===== config.mk =====
export PLATFORM = ihp-sg13g2
export DESIGN_NAME = instruction_hold_queue_flat
export DESIGN_NICKNAME = d
export VERILOG_FILES = /design/src/rtl/instruction_hold_queue_if.sv /design/src/rtl/instruction_hold_queue.sv /design/src/flat_wrapper.sv
export SDC_FILE = /design/constraint.sdc
export NUM_CORES = 1
export LEC_CHECK = 0
export BUFFER_PORTS_ARGS = -buffer_cell sg13g2_buf_4
export CAP_MARGIN = 20
export CORE_UTILIZATION = 45
export CTS_BUF_LIST = sg13g2_buf_8
export DETAILED_ROUTE_END_ITERATION = 10
export GPL_ROUTABILITY_DRIVEN = 0
export GPL_TIMING_DRIVEN = 0
export PLACE_DENSITY = 0.77
export SKIP_CTS_REPAIR_TIMING = 1
export SLEW_MARGIN = 10
export SYNTH_ARGS = -nofsm -noshare
export SYNTH_HDL_FRONTEND = slang
export SYNTH_SLANG_ARGS = --single-unit
export TNS_END_PERCENT = 10

===== constraint.sdc =====
create_clock -name clk -period 2.25 [get_ports clk]
set_input_delay 0.45 -clock clk [delete_from_list [all_inputs] [get_ports clk]]
set_output_delay 0.45 -clock clk [all_outputs]
set_load 0.01 [all_outputs]

===== src/rtl/instruction_hold_queue_if.sv =====
// Handshake bundle between instruction memory, the hold queue and the IF/ID stage.
// master: IM/ID side that drives words, stall and flush; slave: the queue.
interface instruction_hold_queue_if #(
  parameter int unsigned DATA_SIZE = 32,
  parameter int unsigned ADDR_SIZE = 32,
  parameter int unsigned DEPTH     = 2
);
  localparam int unsigned CNT_W = $clog2(DEPTH + 1);

  logic                 in_valid;
  logic [DATA_SIZE-1:0] in_instr;
  logic [ADDR_SIZE-1:0] in_pc;
  logic                 in_ready;
  logic                 instruction_stall;
  logic                 flush;
  logic [DATA_SIZE-1:0] instruction_data;
  logic [ADDR_SIZE-1:0] instruction_pc;
  logic                 instruction_valid;
  logic [CNT_W-1:0]     count;
  logic                 overflow_err;

  modport master (
    output in_valid, in_instr, in_pc, instruction_stall, flush,
    input  in_ready, instruction_data, instruction_pc, instruction_valid, count, overflow_err
  );

  modport slave (
    input  in_valid, in_instr, in_pc, instruction_stall, flush,
    output in_ready, instruction_data, instruction_pc, instruction_valid, count, overflow_err
  );
endinterface


===== src/rtl/instruction_hold_queue.sv =====
// DEPTH-entry circular instruction/PC hold queue between IM and IF/ID; drives a NOP bubble when empty or flushed.
// Optional zero-latency empty-queue bypass is enabled by defining INSTR_HOLD_BYPASS_EN.
module instruction_hold_queue #(
  parameter int unsigned          DATA_SIZE = 32,
  parameter int unsigned          ADDR_SIZE = 32,
  parameter int unsigned          DEPTH     = 2,
  parameter logic [DATA_SIZE-1:0] NOP_INSTR = 32'h0000_0013
) (
  input  logic                    clk,
  input  logic                    rst,
  instruction_hold_queue_if.slave bus
);
  localparam int unsigned      PTR_W = (DEPTH > 1) ? $clog2(DEPTH) : 1;
  localparam int unsigned      CNT_W = $clog2(DEPTH + 1);
  localparam logic [PTR_W-1:0] LAST  = PTR_W'(DEPTH - 1);
  localparam logic [CNT_W-1:0] FULL  = CNT_W'(DEPTH);

  logic [DATA_SIZE-1:0] mem_instr [DEPTH];
  logic [ADDR_SIZE-1:0] mem_pc    [DEPTH];
  logic [PTR_W-1:0]     wr_ptr;
  logic [PTR_W-1:0]     rd_ptr;
  logic [CNT_W-1:0]     count_q;
  logic                 overflow_q;
  logic                 in_ready;
  logic                 held;
  logic                 consume;
  logic                 push;
  logic                 pop;

  // Explicit wrap so non-power-of-2 depths work.
  function automatic logic [PTR_W-1:0] next_ptr(input logic [PTR_W-1:0] p);
    return (p == LAST) ? '0 : p + PTR_W'(1);
  endfunction

  assign in_ready = (count_q != FULL);
  assign held     = (count_q != '0) & ~bus.flush;

`ifdef INSTR_HOLD_BYPASS_EN
  // A word that ID takes straight off the bypass never occupies a slot.
  assign consume = (count_q == '0) & bus.in_valid & ~bus.flush & ~bus.instruction_stall;
`else
  assign consume = 1'b0;
`endif

  assign push = bus.in_valid & in_ready & ~bus.flush & ~consume;
  assign pop  = held & ~bus.instruction_stall;

  always_comb begin
    bus.instruction_valid = 1'b0;
    bus.instruction_data  = NOP_INSTR;
    bus.instruction_pc    = '0;
    if (held) begin
      bus.instruction_valid = 1'b1;
      bus.instruction_data  = mem_instr[rd_ptr];
      bus.instruction_pc    = mem_pc[rd_ptr];
    end
`ifdef INSTR_HOLD_BYPASS_EN
    else if ((count_q == '0) & bus.in_valid & ~bus.flush) begin
      bus.instruction_valid = 1'b1;
      bus.instruction_data  = bus.in_instr;
      bus.instruction_pc    = bus.in_pc;
    end
`endif
  end

  always_ff @(posedge clk or negedge rst) begin
    if (!rst) begin
      wr_ptr     <= '0;
      rd_ptr     <= '0;
      count_q    <= '0;
      overflow_q <= 1'b0;
    end else begin
      if (bus.in_valid & ~in_ready & ~bus.flush) begin
        overflow_q <= 1'b1;
      end
      if (bus.flush) begin
        wr_ptr  <= '0;
        rd_ptr  <= '0;
        count_q <= '0;
      end else begin
        if (push) begin
          wr_ptr <= next_ptr(wr_ptr);
        end
        if (pop) begin
          rd_ptr <= next_ptr(rd_ptr);
        end
        if (push & ~pop) begin
          count_q <= count_q + CNT_W'(1);
        end else if (pop & ~push) begin
          count_q <= count_q - CNT_W'(1);
        end
      end
    end
  end

  // Storage carries no reset; only occupancy decides what is visible.
  always_ff @(posedge clk) begin
    if (push) begin
      mem_instr[wr_ptr] <= bus.in_instr;
      mem_pc[wr_ptr]    <= bus.in_pc;
    end
  end

  assign bus.in_ready     = in_ready;
  assign bus.count        = count_q;
  assign bus.overflow_err = overflow_q;
endmodule


===== src/flat_wrapper.sv =====
// flat-port wrapper written by rule: the top's interface ports become plain ports
module instruction_hold_queue_flat 
#(
  parameter int unsigned          DATA_SIZE = 32,
  parameter int unsigned          ADDR_SIZE = 32,
  parameter int unsigned          DEPTH     = 2,
  parameter logic [DATA_SIZE-1:0] NOP_INSTR = 32'h0000_0013
)
  (clk, rst, bus_in_valid, bus_in_instr, bus_in_pc, bus_instruction_stall, bus_flush, bus_in_ready, bus_instruction_data, bus_instruction_pc, bus_instruction_valid, bus_count, bus_overflow_err);
  instruction_hold_queue_if #(.DATA_SIZE(DATA_SIZE), .ADDR_SIZE(ADDR_SIZE), .DEPTH(DEPTH)) bus_i ();
  input  logic clk;
  input  logic rst;
  input wire logic [$bits(bus_i.in_valid)-1:0] bus_in_valid;
  input wire logic [$bits(bus_i.in_instr)-1:0] bus_in_instr;
  input wire logic [$bits(bus_i.in_pc)-1:0] bus_in_pc;
  input wire logic [$bits(bus_i.instruction_stall)-1:0] bus_instruction_stall;
  input wire logic [$bits(bus_i.flush)-1:0] bus_flush;
  output wire logic [$bits(bus_i.in_ready)-1:0] bus_in_ready;
  output wire logic [$bits(bus_i.instruction_data)-1:0] bus_instruction_data;
  output wire logic [$bits(bus_i.instruction_pc)-1:0] bus_instruction_pc;
  output wire logic [$bits(bus_i.instruction_valid)-1:0] bus_instruction_valid;
  output wire logic [$bits(bus_i.count)-1:0] bus_count;
  output wire logic [$bits(bus_i.overflow_err)-1:0] bus_overflow_err;
  assign bus_i.in_valid = bus_in_valid;
  assign bus_i.in_instr = bus_in_instr;
  assign bus_i.in_pc = bus_in_pc;
  assign bus_i.instruction_stall = bus_instruction_stall;
  assign bus_i.flush = bus_flush;
  assign bus_in_ready = bus_i.in_ready;
  assign bus_instruction_data = bus_i.instruction_data;
  assign bus_instruction_pc = bus_i.instruction_pc;
  assign bus_instruction_valid = bus_i.instruction_valid;
  assign bus_count = bus_i.count;
  assign bus_overflow_err = bus_i.overflow_err;
  instruction_hold_queue #(.DATA_SIZE(DATA_SIZE), .ADDR_SIZE(ADDR_SIZE), .DEPTH(DEPTH), .NOP_INSTR(NOP_INSTR)) u_core (.clk(clk), .rst(rst), .bus(bus_i));
endmodule

* After elaboration in Yosys (flattened, before gate mapping)
Memories as Yosys holds them, arrays and structs flattened. Index checks and enable logic that the tools add are counted.
Word-level totals: input port bits 69, memories kept 2, memory bits (writable) 128, register bits after elaboration 5, logic and storage cells 42, output and inout port bits 69
Memory list:
- u_core.mem_instr | depth 2, width 32, rd ports 1, clocked after Yosys merged registers in 0, write ports 1, RTL line instruction_hold_queue.sv:18 | logic [DATA_SIZE-1:0] mem_instr [DEPTH];
- u_core.mem_pc | depth 2, width 32, rd ports 1, clocked after Yosys merged registers in 0, write ports 1, RTL line instruction_hold_queue.sv:19 | logic [ADDR_SIZE-1:0] mem_pc [DEPTH];
Operators by class: add/sub/neg operators 4, bitwise logic cells 13, muxes and demuxes 14, equal/unequal tests 1, reduce and logical (&&, ||, !) cells 4
Operators with widths (count):
- 32-bit two-way mux | 2
- 1-bit two-way mux | 9
- 1-bit bitwise AND | 8
- 2-bit two-way mux | 3
- 2-bit nonzero test | 3
- 1-bit inverter | 5
- 3-bit nonzero test | 1
- 1-bit adder (second input constant) | 2
- 2-bit by 1-bit adder with 2-bit output (second input constant) | 1
- 2-bit inequality test (second input constant) | 1
- 2-bit by 1-bit subtractor with 2-bit output (second input constant) | 1

* Longest topological paths before layout
Gate-level depths: netlist of the first run.
depth in word-level cells 8, mapped depth 6

* Worst setup path before layout of the first run
No wires, ideal clock.
path kind input -> output, start input bus_flush, end output bus_instruction_data[10], path slack 0.862 ns, arrival time 0.938 ns, stages 5, buffers on the path 3, data required time 1.800 ns, cell sequence buf_4 > or2_1 > buf_2 > buf_2 > nor2_1
Between the ends: cells in the longest elaborated chain, start to end 3
RTL lines:
- from (decl) | RTL line flat_wrapper.sv:17 | input wire logic [$bits(bus_i.flush)-1:0] bus_flush;
- 1-bit inverter | RTL line instruction_hold_queue.sv:36 | assign held = (count_q != '0) & ~bus.flush;
- 1-bit bitwise AND | RTL line instruction_hold_queue.sv:36
- 32-bit two-way mux | RTL line instruction_hold_queue.sv:52 | if (held) begin
- to (decl) | RTL line flat_wrapper.sv:19 | output wire logic [$bits(bus_i.instruction_data)-1:0] bus_instruction_data;
Every way passes these cells.

* Final worst setup path of the first run
start register u_core.rd_ptr, end output bus_instruction_pc[9]
Between the ends: cells in the longest elaborated chain, start to end 2
RTL lines:
- from (decl) | RTL line instruction_hold_queue.sv:21 | logic [PTR_W-1:0] rd_ptr;
- from (signal assigned) | RTL line instruction_hold_queue.sv:85 | rd_ptr <= next_ptr(rd_ptr);
- memory 2 x 32 bit
- 32-bit two-way mux | RTL line instruction_hold_queue.sv:52
- to (decl) | RTL line flat_wrapper.sv:20 | output wire logic [$bits(bus_i.instruction_pc)-1:0] bus_instruction_pc;
Every way passes these cells.

==> flow_metrics.env, run 1 <==
export IMPL_status="finished, violations left"
export IMPL_violations="fanout limit"
export IMPL_worst_pin_slew_ns=0.593
export IMPL_path_cells="buf_2 > buf_2 > buf_1 > buf_1 > buf_1 > a21oi_1 > nor2_1 > buf_4"
export IMPL_dieHeight_um=195
export IMPL_post_place_cells=816
export IMPL_cp_required_ns=1.80
export IMPL_rsz0062_at_grt="false"
export IMPL_fin_skew_ns=0.00728
export IMPL_cp_end_kind="output pin"
export IMPL_design_die_area_um2=37800
export IMPL_clkTransAtPathRegs_ns=0.02
export IMPL_cellLeakagePower_uw=0.689
export IMPL_start_kind="flop"
export IMPL_fin_crit_sh_pct=86.7
export IMPL_max_cap_viol_count=0
export IMPL_metal2_length_um=13100
export IMPL_portBuffers=135
export IMPL_dr_wl_metal4_um=301
export IMPL_cts_sinks=133
export IMPL_grt_ovfl_total=0
export IMPL_timing_rr_start="u_core.bus.count[1]$_DFFE_PN0P_"
export IMPL_clock_tree_buffer_depth=3
export IMPL_critPathMaxFanout=8
export IMPL_drt_first_pass_iters=4
export IMPL_cp_slowest_cell="buf_1"
export IMPL_min_to="u_core.bus.overflow_err$_DFFE_PN0P_"
export IMPL_grt_pass1_wl_um=35600
export IMPL_finalHoldViolCount=0
export IMPL_ant_nets=0
export IMPL_ios=138
export IMPL_hp_start="u_core.bus.overflow_err$_DFFE_PN0P_"
export IMPL_yosys_cell_types_count=26
export IMPL_crit_top_cell="buf_1"
export IMPL_setup_violations=0
export IMPL_rrSetupSlack_ns=0.35
export IMPL_ir_drop_mv=5.61
export IMPL_drc=0
export IMPL_viasPerCell=5.24
export IMPL_fin_ws_ns=0.300
export IMPL_yosysWarnings=1
export IMPL_core_area_um2=24600
export IMPL_top_layer="Metal4"
export IMPL_tritoncts="built"
export IMPL_start_util_pct=46.5
export IMPL_routedWlPerCell_um=26.4
export IMPL_syn_area_um2=11500
export IMPL_vias=4562
export IMPL_drv_fanout=1
export IMPL_n_fill_cell=1179
export IMPL_die_w_um=195
export IMPL_wl_metal3_um=9620
export IMPL_post_dp_hpwl_um=17900
export IMPL_drive_above_1_share_pct=25.1
export IMPL_ys_ff_latch=133
export IMPL_max_clock_freq_mhz=513
export IMPL_wl_um=23000
export IMPL_root_buffer="buf_8"
export IMPL_slew_violations=0
export IMPL_grt_pass1_vias=5016
export IMPL_period_minus_slack_ns=1.95
export IMPL_clk_latency_ns=0.31
export IMPL_powerDensity_nw_per_um2=470
export IMPL_grt_max_degree=17
export IMPL_timing_rr_end="u_core.mem_instr[1][7]$_DFFE_PP_"
export IMPL_htreeDepth=5
export IMPL_final_cell_count_no_fill=870
export IMPL_grt_usage_pct=8.24
export IMPL_post_place_ws_ns=0.236
export IMPL_grt_antenna_before_repair=0
export IMPL_cts_buffers=49
export IMPL_antenna_cells=0
export IMPL_fin_nets=936
export IMPL_critPathKind="flop to output pin"
export IMPL_tns_ns=0
export IMPL_synth_cells=520
export IMPL_syn2layout_area_growth_pct=37.6
export IMPL_num_rows=41
export IMPL_arrival_ns=1.50
export IMPL_drt_iter0_drc=181
export IMPL_rr_worst_depth=8
export IMPL_timing_hold_ws_ns=0.288
export IMPL_max_slew_margin_pct=76.4
export IMPL_hold_path_cell_count=1
export IMPL_taps=0
export IMPL_synth_avg_cell_area_um2=22.0
export IMPL_worstHoldPathType="flop to flop"
export IMPL_max_stage_delay_ns=0.22
export IMPL_ys_seq_area_share_pct=56.9
[worst max-delay path, delay by kind of cell (launching register included)]
| family | cells | cell delay (ns) |
|---|---|---|
| AOI/OAI and AO/OA | 1 | 0.13 |
| buffers and inverters | 6 | 0.84 |
| DFF | 1 | 0.17 |
| and+or+nand+nor | 1 | 0.08 |
[flip-flops by register name, summed over array words and instances, names as in the netlist]
| signal | cells |
|---|---|
| u_core.wr_ptr | 1 |
| u_core.mem_instr | 64 |
| u_core.mem_pc | 64 |
| u_core.bus.overflow_err | 1 |
| u_core.rd_ptr | 1 |
| u_core.bus.count | 2 |
[cells in the mapped netlist]
cell,count,area [µm²]
a21o_1,1,12.7
buf_4,1,14.5
or2_1,1,9.07
inv_1,4,21.8
dfrbpq_1,133,6520
mux2_1,128,2320
a21oi_1,65,590
nor4_2,1,21.8
nand2_1,4,29.0
nand4_1,1,10.9
buf_16,7,318
buf_8,8,189
tiehi,1,7.26
and2_1,2,18.1
nand2b_1,3,27.2
a22oi_1,2,21.7
buf_2,14,127
or3_1,1,12.7
buf_1,8,58.1
nand3b_1,1,12.7
inv_4,1,10.9
nand3_1,1,9.07
nor2_1,62,450
nor2b_2,2,25.4
o21ai_1,6,54.4
nor2b_1,62,562
[power by group]
part / total, µW / internal, µW / switching (µW)
Combinational: 937 / 592 / 345
Sequential: 4090 / 3900 / 182
Clock: 2390 / 1600 / 789
[kinds of logic after synthesis]
group                  after synthesis  share of synthesized area (%)
and+or+nand+nor                    141                           10.4
DFF                                133                           56.9
muxes                              128                           20.3
AOI/OAI and AO/OA                   74                           5.93
buffers and inverters               43                           6.45
other                                1                         0.0634
[placed cells by master (no fill, tap or decap), types with 3 or more instances in the layout]
| cell type | instances |
|---|---|
| o21ai_1 | 6 |
| a21oi_1 | 65 |
| buf_8 | 57 |
| dfrbpq_1 | 133 |
| mux2_1 | 128 |
| tiehi | 128 |
| nand2_1 | 4 |
| buf_16 | 7 |
| nand2b_1 | 3 |
| buf_4 | 136 |
| buf_1 | 42 |
| inv_1 | 9 |
| nor2_1 | 62 |
| buf_2 | 14 |
| nor2b_1 | 62 |
[layout make-up]
cell class	instances	area, µm²	share of cell area, %
inverter	5	32.7	0.207
clock buffer	49	1160	7.33
timing repair buffer	169	2210	14.0
clock inverter	5	27.2	0.173
multi-input combinational	343	4190	26.6
tie	128	929	5.89
sequential	133	6520	41.3
buffer	38	706	4.48
[through the flow]
step	cell area, µm²	total power, µW	utilization [%]
2_1_floorplan	12400	4680	-
3_3_place_gp	14300	4970	58.2
3_5_place_dp	14600	5050	59.2
4_1_cts	15800	7450	64.0
5_1_grt	15800	7680	64.0
6_report	15800	7410	64.0
[worst max-delay path by stage]
stage | from | end | slack (ns) | depth (start not counted)
after floorplan | bus_flush | bus_instruction_data[10] | 0.86 | 5
after global placement | bus_flush | bus_instruction_pc[14] | 0.61 | 6
after detailed placement | bus_in_valid | u_core.mem_instr[1][17]$_DFFE_PP_ | 0.24 | 8
after CTS | u_core.rd_ptr$_DFFE_PN0P_ | bus_instruction_pc[11] | 0.25 | 8
after global routing | u_core.rd_ptr$_DFFE_PN0P_ | bus_instruction_data[10] | 0.12 | 8
final | u_core.rd_ptr$_DFFE_PN0P_ | bus_instruction_pc[9] | 0.30 | 8
[layer usage]
metal   up-vias  track usage (%)
Metal5        -                0
Metal4        0           0.0695
Metal3       66             12.3
Metal2     2040             21.6
Metal1     2456                -
(Power assumes the default switching activity.)
==> run 2: changes to the inputs <==
- ABC_AREA: not set -> 1
- CELL_PAD_IN_SITES_DETAIL_PLACEMENT: not set -> 1
- CELL_PAD_IN_SITES_GLOBAL_PLACEMENT: not set -> 1
- CTS_CLUSTER_DIAMETER: not set -> 40
- PLACE_DENSITY: 0.77 -> 0.92
==> run 2 against run 1 <==
Net effect: the run still ends with fanout limit unresolved; worst setup slack got worse by 0.096 ns; sequential power increased by 23%; worst hold slack got worse by 0.0025 ns; register-to-register slack improved by 0.06 ns; cell area increased by 2.9%; combinational power increased to 2.7 times the previous value; first-iteration DRC count increased by 60%; global-route usage increased by 2.0 points; total power increased by 35%; sequential share of layout area decreased by 1.2 points; highest routed layer is now Metal5.
==> flow_metrics.env, run 2 <==
export IMPL_grt_ovfl_total=0
export IMPL_timing_rr_end="u_core.mem_pc[0][24]$_DFFE_PP_"
export IMPL_design_die_area_um2=38700
export IMPL_yosys_cell_types_count=23
export IMPL_num_rows=42
export IMPL_antenna_cells=0
export IMPL_clkTransAtPathRegs_ns=0.03
export IMPL_max_cap_viol_count=0
export IMPL_timing_rr_start="u_core.bus.count[1]$_DFFE_PN0P_"
export IMPL_start_util_pct=46.0
export IMPL_final_cell_mix="nand2_1 (198), buf_4 (149), dfrbpq_1 (133)"
export IMPL_max_clock_freq_mhz=489
export IMPL_grt_pass1_vias=6295
export IMPL_finalHoldViolCount=0
export IMPL_synth_most_common_cell="nand2_1"
export IMPL_tritoncts="built"
export IMPL_yosys_area_top_type_share_pct=55.3
export IMPL_grt_max_degree=17
export IMPL_worstHoldPathType="flop to flop"
export IMPL_grt_antenna_before_repair=0
export IMPL_ios=138
export IMPL_synth_ff_type="dfrbpq_1"
export IMPL_ys_ff_latch=133
export IMPL_wl_um=29300
export IMPL_grt_usage_pct=10.3
export IMPL_use_metal4_pct=0.241
export IMPL_drive_above_1_share_pct=21.3
export IMPL_cp_end_kind="output pin"
export IMPL_violations="fanout limit"
export IMPL_startpoint="u_core.bus.count[0]$_DFFE_PN0P_"
export IMPL_final_common_cell="nand2_1"
export IMPL_rsz0062_at_grt="false"
export IMPL_htreeDepth=5
export IMPL_syn_area_um2=11800
export IMPL_arrival_ns=1.60
export IMPL_globalRoute_busiestLayer="Metal2"
export IMPL_die_w_um=197
export IMPL_fin_skew_ns=0.00529
export IMPL_status="finished, violations left"
export IMPL_viasPerCell=5.31
export IMPL_n_fill_cell=1709
export IMPL_cellLeakagePower_uw=0.587
export IMPL_rr_worst_depth=11
export IMPL_clk_latency_ns=0.30
export IMPL_start_kind="flop"
export IMPL_root_buffer="buf_8"
export IMPL_period_minus_slack_ns=2.05
export IMPL_synth_cells=729
export IMPL_use_metal3_pct=14.9
export IMPL_setup_violations=0
export IMPL_rrSetupSlack_ns=0.41
export IMPL_register_area_um2=6520
export IMPL_cp_required_ns=1.80
export IMPL_drt_first_pass_iters=4
export IMPL_worst_pin_slew_ns=0.547
export IMPL_synth_avg_cell_area_um2=16.2
export IMPL_critPathKind="flop to output pin"
export IMPL_endpoint="bus_instruction_pc[3]"
export IMPL_portBuffers=137
export IMPL_cts_sinks=133
export IMPL_routedWlPerCell_um=26.8
export IMPL_dieHeight_um=197
export IMPL_yosys_top_cells_count="nand2_1 (198), dfrbpq_1 (133), o21ai_1 (129)"
export IMPL_fin_nets=1161
export IMPL_taps=0
export IMPL_slew_violations=0
export IMPL_yosysWarnings=1
export IMPL_p_total_uw=9980
export IMPL_clock_tree_buffer_depth=3
export IMPL_drv_fanout=1
export IMPL_critPathMaxFanout=8
export IMPL_max_slew_margin_pct=78.2
export IMPL_drt_iter0_drc=289
export IMPL_core_area_um2=25600
export IMPL_drc=0
export IMPL_synth_area_leaders="dfrbpq_1 (55%), nand2_1 (12%), o21ai_1 (9.9%)"
export IMPL_yosysTopAreaCell="dfrbpq_1"
export IMPL_ys_seq_area_share_pct=55.3
export IMPL_grt_use_metal2_pct=27.4
export IMPL_fin_crit_sh_pct=90.9
export IMPL_multi_input_area_um2=3980
export IMPL_powerDensity_nw_per_um2=615
export IMPL_post_dp_hpwl_um=21400
export IMPL_ir_drop_mv=8.76
export IMPL_cts_buffers=49
export IMPL_grt_pass1_wl_um=45300
export IMPL_syn2layout_area_growth_pct=37.7
export IMPL_tns_ns=0
export IMPL_vias=5816
export IMPL_ant_nets=0
run 2: changes by cell type after synthesis, sizes merged, moves of 58 or more:
| cell | previous run | this run |
|---|---|---|
| nand2 | 4 | 202 |
| mux2 | 128 | 0 |
| o21ai | 6 | 129 |
| inv | 5 | 69 |
| nand2b | 3 | 67 |
| nor2b | 64 | 2 |
| nor2 | 62 | 4 |
run 2: worst min-delay path by stage:
stage	startpoint	endpoint	slack, ns	cells after the start
2_1_floorplan	u_core.mem_instr[0][4]$_DFFE_PP_	u_core.mem_instr[0][4]$_DFFE_PP_	0.27	2
3_3_place_gp	u_core.mem_pc[0][21]$_DFFE_PP_	u_core.mem_pc[0][21]$_DFFE_PP_	0.28	2
3_5_place_dp	u_core.mem_instr[1][14]$_DFFE_PP_	u_core.mem_instr[1][14]$_DFFE_PP_	0.28	2
4_1_cts	u_core.mem_instr[1][14]$_DFFE_PP_	u_core.mem_instr[1][14]$_DFFE_PP_	0.29	2
5_1_grt	u_core.mem_instr[1][14]$_DFFE_PP_	u_core.mem_instr[1][14]$_DFFE_PP_	0.30	2
6_report	u_core.mem_instr[0][13]$_DFFE_PP_	u_core.mem_instr[0][13]$_DFFE_PP_	0.29	2
run 2: critical path, stage by stage, from the launching register on:
cell and delay, ns:
dfrbpq_1 0.25, nor2_2 0.09, nor2_2 0.13, inv_1 0.20, buf_2 0.14, buf_1 0.17, a21oi_1 0.16, buf_4 0.14
run 2: logic make-up after synthesis:
group                     synth area share [%]
AOI/OAI and AO/OA                         14.8
xor gates and xnor gates                 0.123
buffers and inverters                     10.8
DFF                                       55.3
other                                   0.0616
and+or+nand+nor                           18.9
run 2: cell type report:
type | instances | share of cell area [%]
Timing Repair Buffer | 185 | 14.4
Multi-Input combinational cell | 476 | 24.5
Tie cell | 128 | 5.73
Clock buffer | 49 | 7.12
Inverter | 69 | 2.36
Buffer | 50 | 5.51
Sequential cell | 133 | 40.2
Clock inverter | 5 | 0.168
run 2: metal layers:
metal   routed length [µm]  up-vias
Metal4                 718        2
Metal1                   -     3039
Metal2               16800     2681
Metal3               11800       94
Metal5                  17        -
run 2: per-stage QoR:
stage	worst slack, ns	hold WS (ns)	cells	instance area, µm²	util (%)
global placement	0.462	0.276	993	14700	57.4
global route	0.0300	0.297	1095	16200	63.4
floorplan	0.914	0.266	856	12700	-
CTS	0.175	0.288	1095	16200	63.4
finish	0.204	0.286	1095	16200	63.4
detailed placement	0.199	0.280	1041	15000	58.7
run 2: report_power, final:
part	switching (µW)	internal (µW)	total (µW)
combinational	1340	1230	2570
clock	795	1600	2390
sequential	368	4650	5020
==> run 3: changes to the inputs <==
- ABC_AREA: 1 -> not set
- PLACE_DENSITY: 0.92 -> 0.89
==> run 3 against run 2 <==
Net effect: the run still ends with fanout limit unresolved; utilization increased by 0.65 points; via count decreased by 20%; maximum frequency increased by 1.4%; clock skew about the same; register-to-register slack got worse by 0.07 ns; clock power about the same; critical path depth increased by 1; worst hold slack improved by 0.0056 ns; first-iteration DRC count decreased by 20%; cell area decreased by 2.8%; clock-buffer cell count unchanged; combinational power decreased by 62%.
==> flow_metrics.env, run 3 (synthesis gave the netlist of run 1 again) <==
export IMPL_design_die_area_um2=37800
export IMPL_rsz0062_at_grt="false"
export IMPL_drt_first_pass_iters=5
export IMPL_tns_ns=0
export IMPL_rrSetupSlack_ns=0.34
export IMPL_htreeDepth=5
export IMPL_start_util_pct=46.5
export IMPL_rr_worst_depth=8
export IMPL_period_minus_slack_ns=2.02
export IMPL_die_w_um=195
export IMPL_drc=0
export IMPL_cellLeakagePower_uw=0.605
export IMPL_critPathMaxFanout=8
export IMPL_grt_pass1_wl_um=39300
export IMPL_fin_skew_ns=0.00567
export IMPL_clock_tree_buffer_depth=3
export IMPL_wl_um=25300
export IMPL_dieHeight_um=195
export IMPL_dr_wl_metal4_um=305
export IMPL_grt_usage_pct=9.08
export IMPL_finish_utilization_pct=64.0
export IMPL_drt_iter0_drc=232
export IMPL_grt_max_degree=17
export IMPL_finalHoldViolCount=0
export IMPL_drive_above_1_share_pct=25.1
export IMPL_fin_ws_ns=0.232
export IMPL_root_buffer="buf_8"
export IMPL_syn2layout_area_growth_pct=37.6
export IMPL_post_place_ws_ns=0.239
export IMPL_status="finished, violations left"
export IMPL_core_area_um2=24600
export IMPL_post_dp_hpwl_um=19200
export IMPL_grt_pass1_vias=5232
export IMPL_wl_metal3_um=9800
export IMPL_arrival_ns=1.57
export IMPL_max_slew_margin_pct=76.7
export IMPL_hp_start="u_core.bus.overflow_err$_DFFE_PN0P_"
export IMPL_hold_path_cell_count=1
export IMPL_final_cell_count_no_fill=870
export IMPL_routedWlPerCell_um=29.1
export IMPL_taps=0
export IMPL_path_cells="buf_2 > buf_2 > buf_1 > buf_1 > buf_1 > a21oi_1 > nor2_1 > buf_4"
export IMPL_clkTransAtPathRegs_ns=0.02
export IMPL_critPathKind="flop to output pin"
export IMPL_cts_buffers=49
export IMPL_cp_required_ns=1.80
export IMPL_grt_antenna_before_repair=0
export IMPL_grt_ovfl_total=0
export IMPL_final_common_cell="buf_4"
export IMPL_min_to="u_core.bus.overflow_err$_DFFE_PN0P_"
export IMPL_post_place_cells=816
export IMPL_ios=138
export IMPL_slew_violations=0
export IMPL_violations="fanout limit"
export IMPL_antenna_cells=0
export IMPL_top_layer="Metal4"
export IMPL_cp_end_kind="output pin"
export IMPL_tritoncts="built"
export IMPL_metal2_length_um=15200
export IMPL_timing_rr_start="u_core.bus.count[1]$_DFFE_PN0P_"
export IMPL_max_cap_viol_count=0
export IMPL_cp_slowest_cell="buf_1"
export IMPL_worst_pin_slew_ns=0.583
export IMPL_fin_nets=936
export IMPL_cts_sinks=133
export IMPL_max_stage_delay_ns=0.22
export IMPL_ir_drop_mv=4.05
export IMPL_portBuffers=135
export IMPL_crit_top_cell="buf_1"
export IMPL_viasPerCell=5.38
export IMPL_ant_nets=0
export IMPL_timing_rr_end="u_core.mem_pc[1][8]$_DFFE_PP_"
export IMPL_drv_fanout=1
export IMPL_start_kind="flop"
export IMPL_setup_violations=0
export IMPL_worstHoldPathType="flop to flop"
export IMPL_final_cell_mix="buf_4 (136), dfrbpq_1 (133), mux2_1 (128), tiehi (128), a21oi_1 (65)"
export IMPL_powerDensity_nw_per_um2=472
export IMPL_max_clock_freq_mhz=496
export IMPL_vias=4681
export IMPL_num_rows=41
export IMPL_fin_crit_sh_pct=89.7
export IMPL_clk_latency_ns=0.31
## run 3: changes by cell type in the layout (fill, tap and decap cells not counted), sizes merged, moves of 5 or more
cell,change
buf,-28
inv,-64
mux2,+128
nand2,-198
nand2b,-64
nand3,-5
nor2,+58
nor2b,+62
o21ai,-123
## run 3: where the power goes
part           switching [µW]  internal (µW)
Sequential                196           3900
Combinational             372            592
Clock                     782           1600
## run 3: layout make-up
cell class | instances | area, µm²
sequential | 133 | 6520
tie | 128 | 929
timing repair buffer | 169 | 2210
clock buffer | 49 | 1160
fill | 1461 | 8860
clock inverter | 5 | 27.2
multi-input combinational | 343 | 4190
buffer | 38 | 706
inverter | 5 | 32.7
## run 3: worst max-delay path by stage
stage                                   start                                to  slack [ns]
finish              u_core.rd_ptr$_DFFE_PN0P_           bus_instruction_data[2]        0.23
floorplan                           bus_flush          bus_instruction_data[10]        0.86
detailed placement               bus_in_valid  u_core.mem_instr[1][7]$_DFFE_PP_        0.24
global placement                    bus_flush          bus_instruction_data[17]        0.59
global route        u_core.rd_ptr$_DFFE_PN0P_            bus_instruction_pc[22]        0.07
CTS                 u_core.rd_ptr$_DFFE_PN0P_           bus_instruction_data[2]        0.18
## run 3: through the flow
stage	hold WS, ns	total power, µW	instance area, µm²
2_1_floorplan	0.291	4680	12400
3_3_place_gp	0.295	4980	14300
3_5_place_dp	0.288	5070	14600
4_1_cts	0.294	7480	15800
5_1_grt	0.295	7720	15800
6_report	0.291	7440	15800
## run 3: metal layers
layer / vias to the layer above / track usage, %
Metal3: 44 / 12.7
Metal5: - / 0
Metal2: 2183 / 25.0
Metal1: 2454 / -
Metal4: 0 / 0.0348
## run 3: worst max-delay path, delay by kind of cell (launching register included)
kind	cells	cell delay, ns
buf+inv	6	0.86
flops	1	0.16
compound gates	1	0.13
simple gates	1	0.11
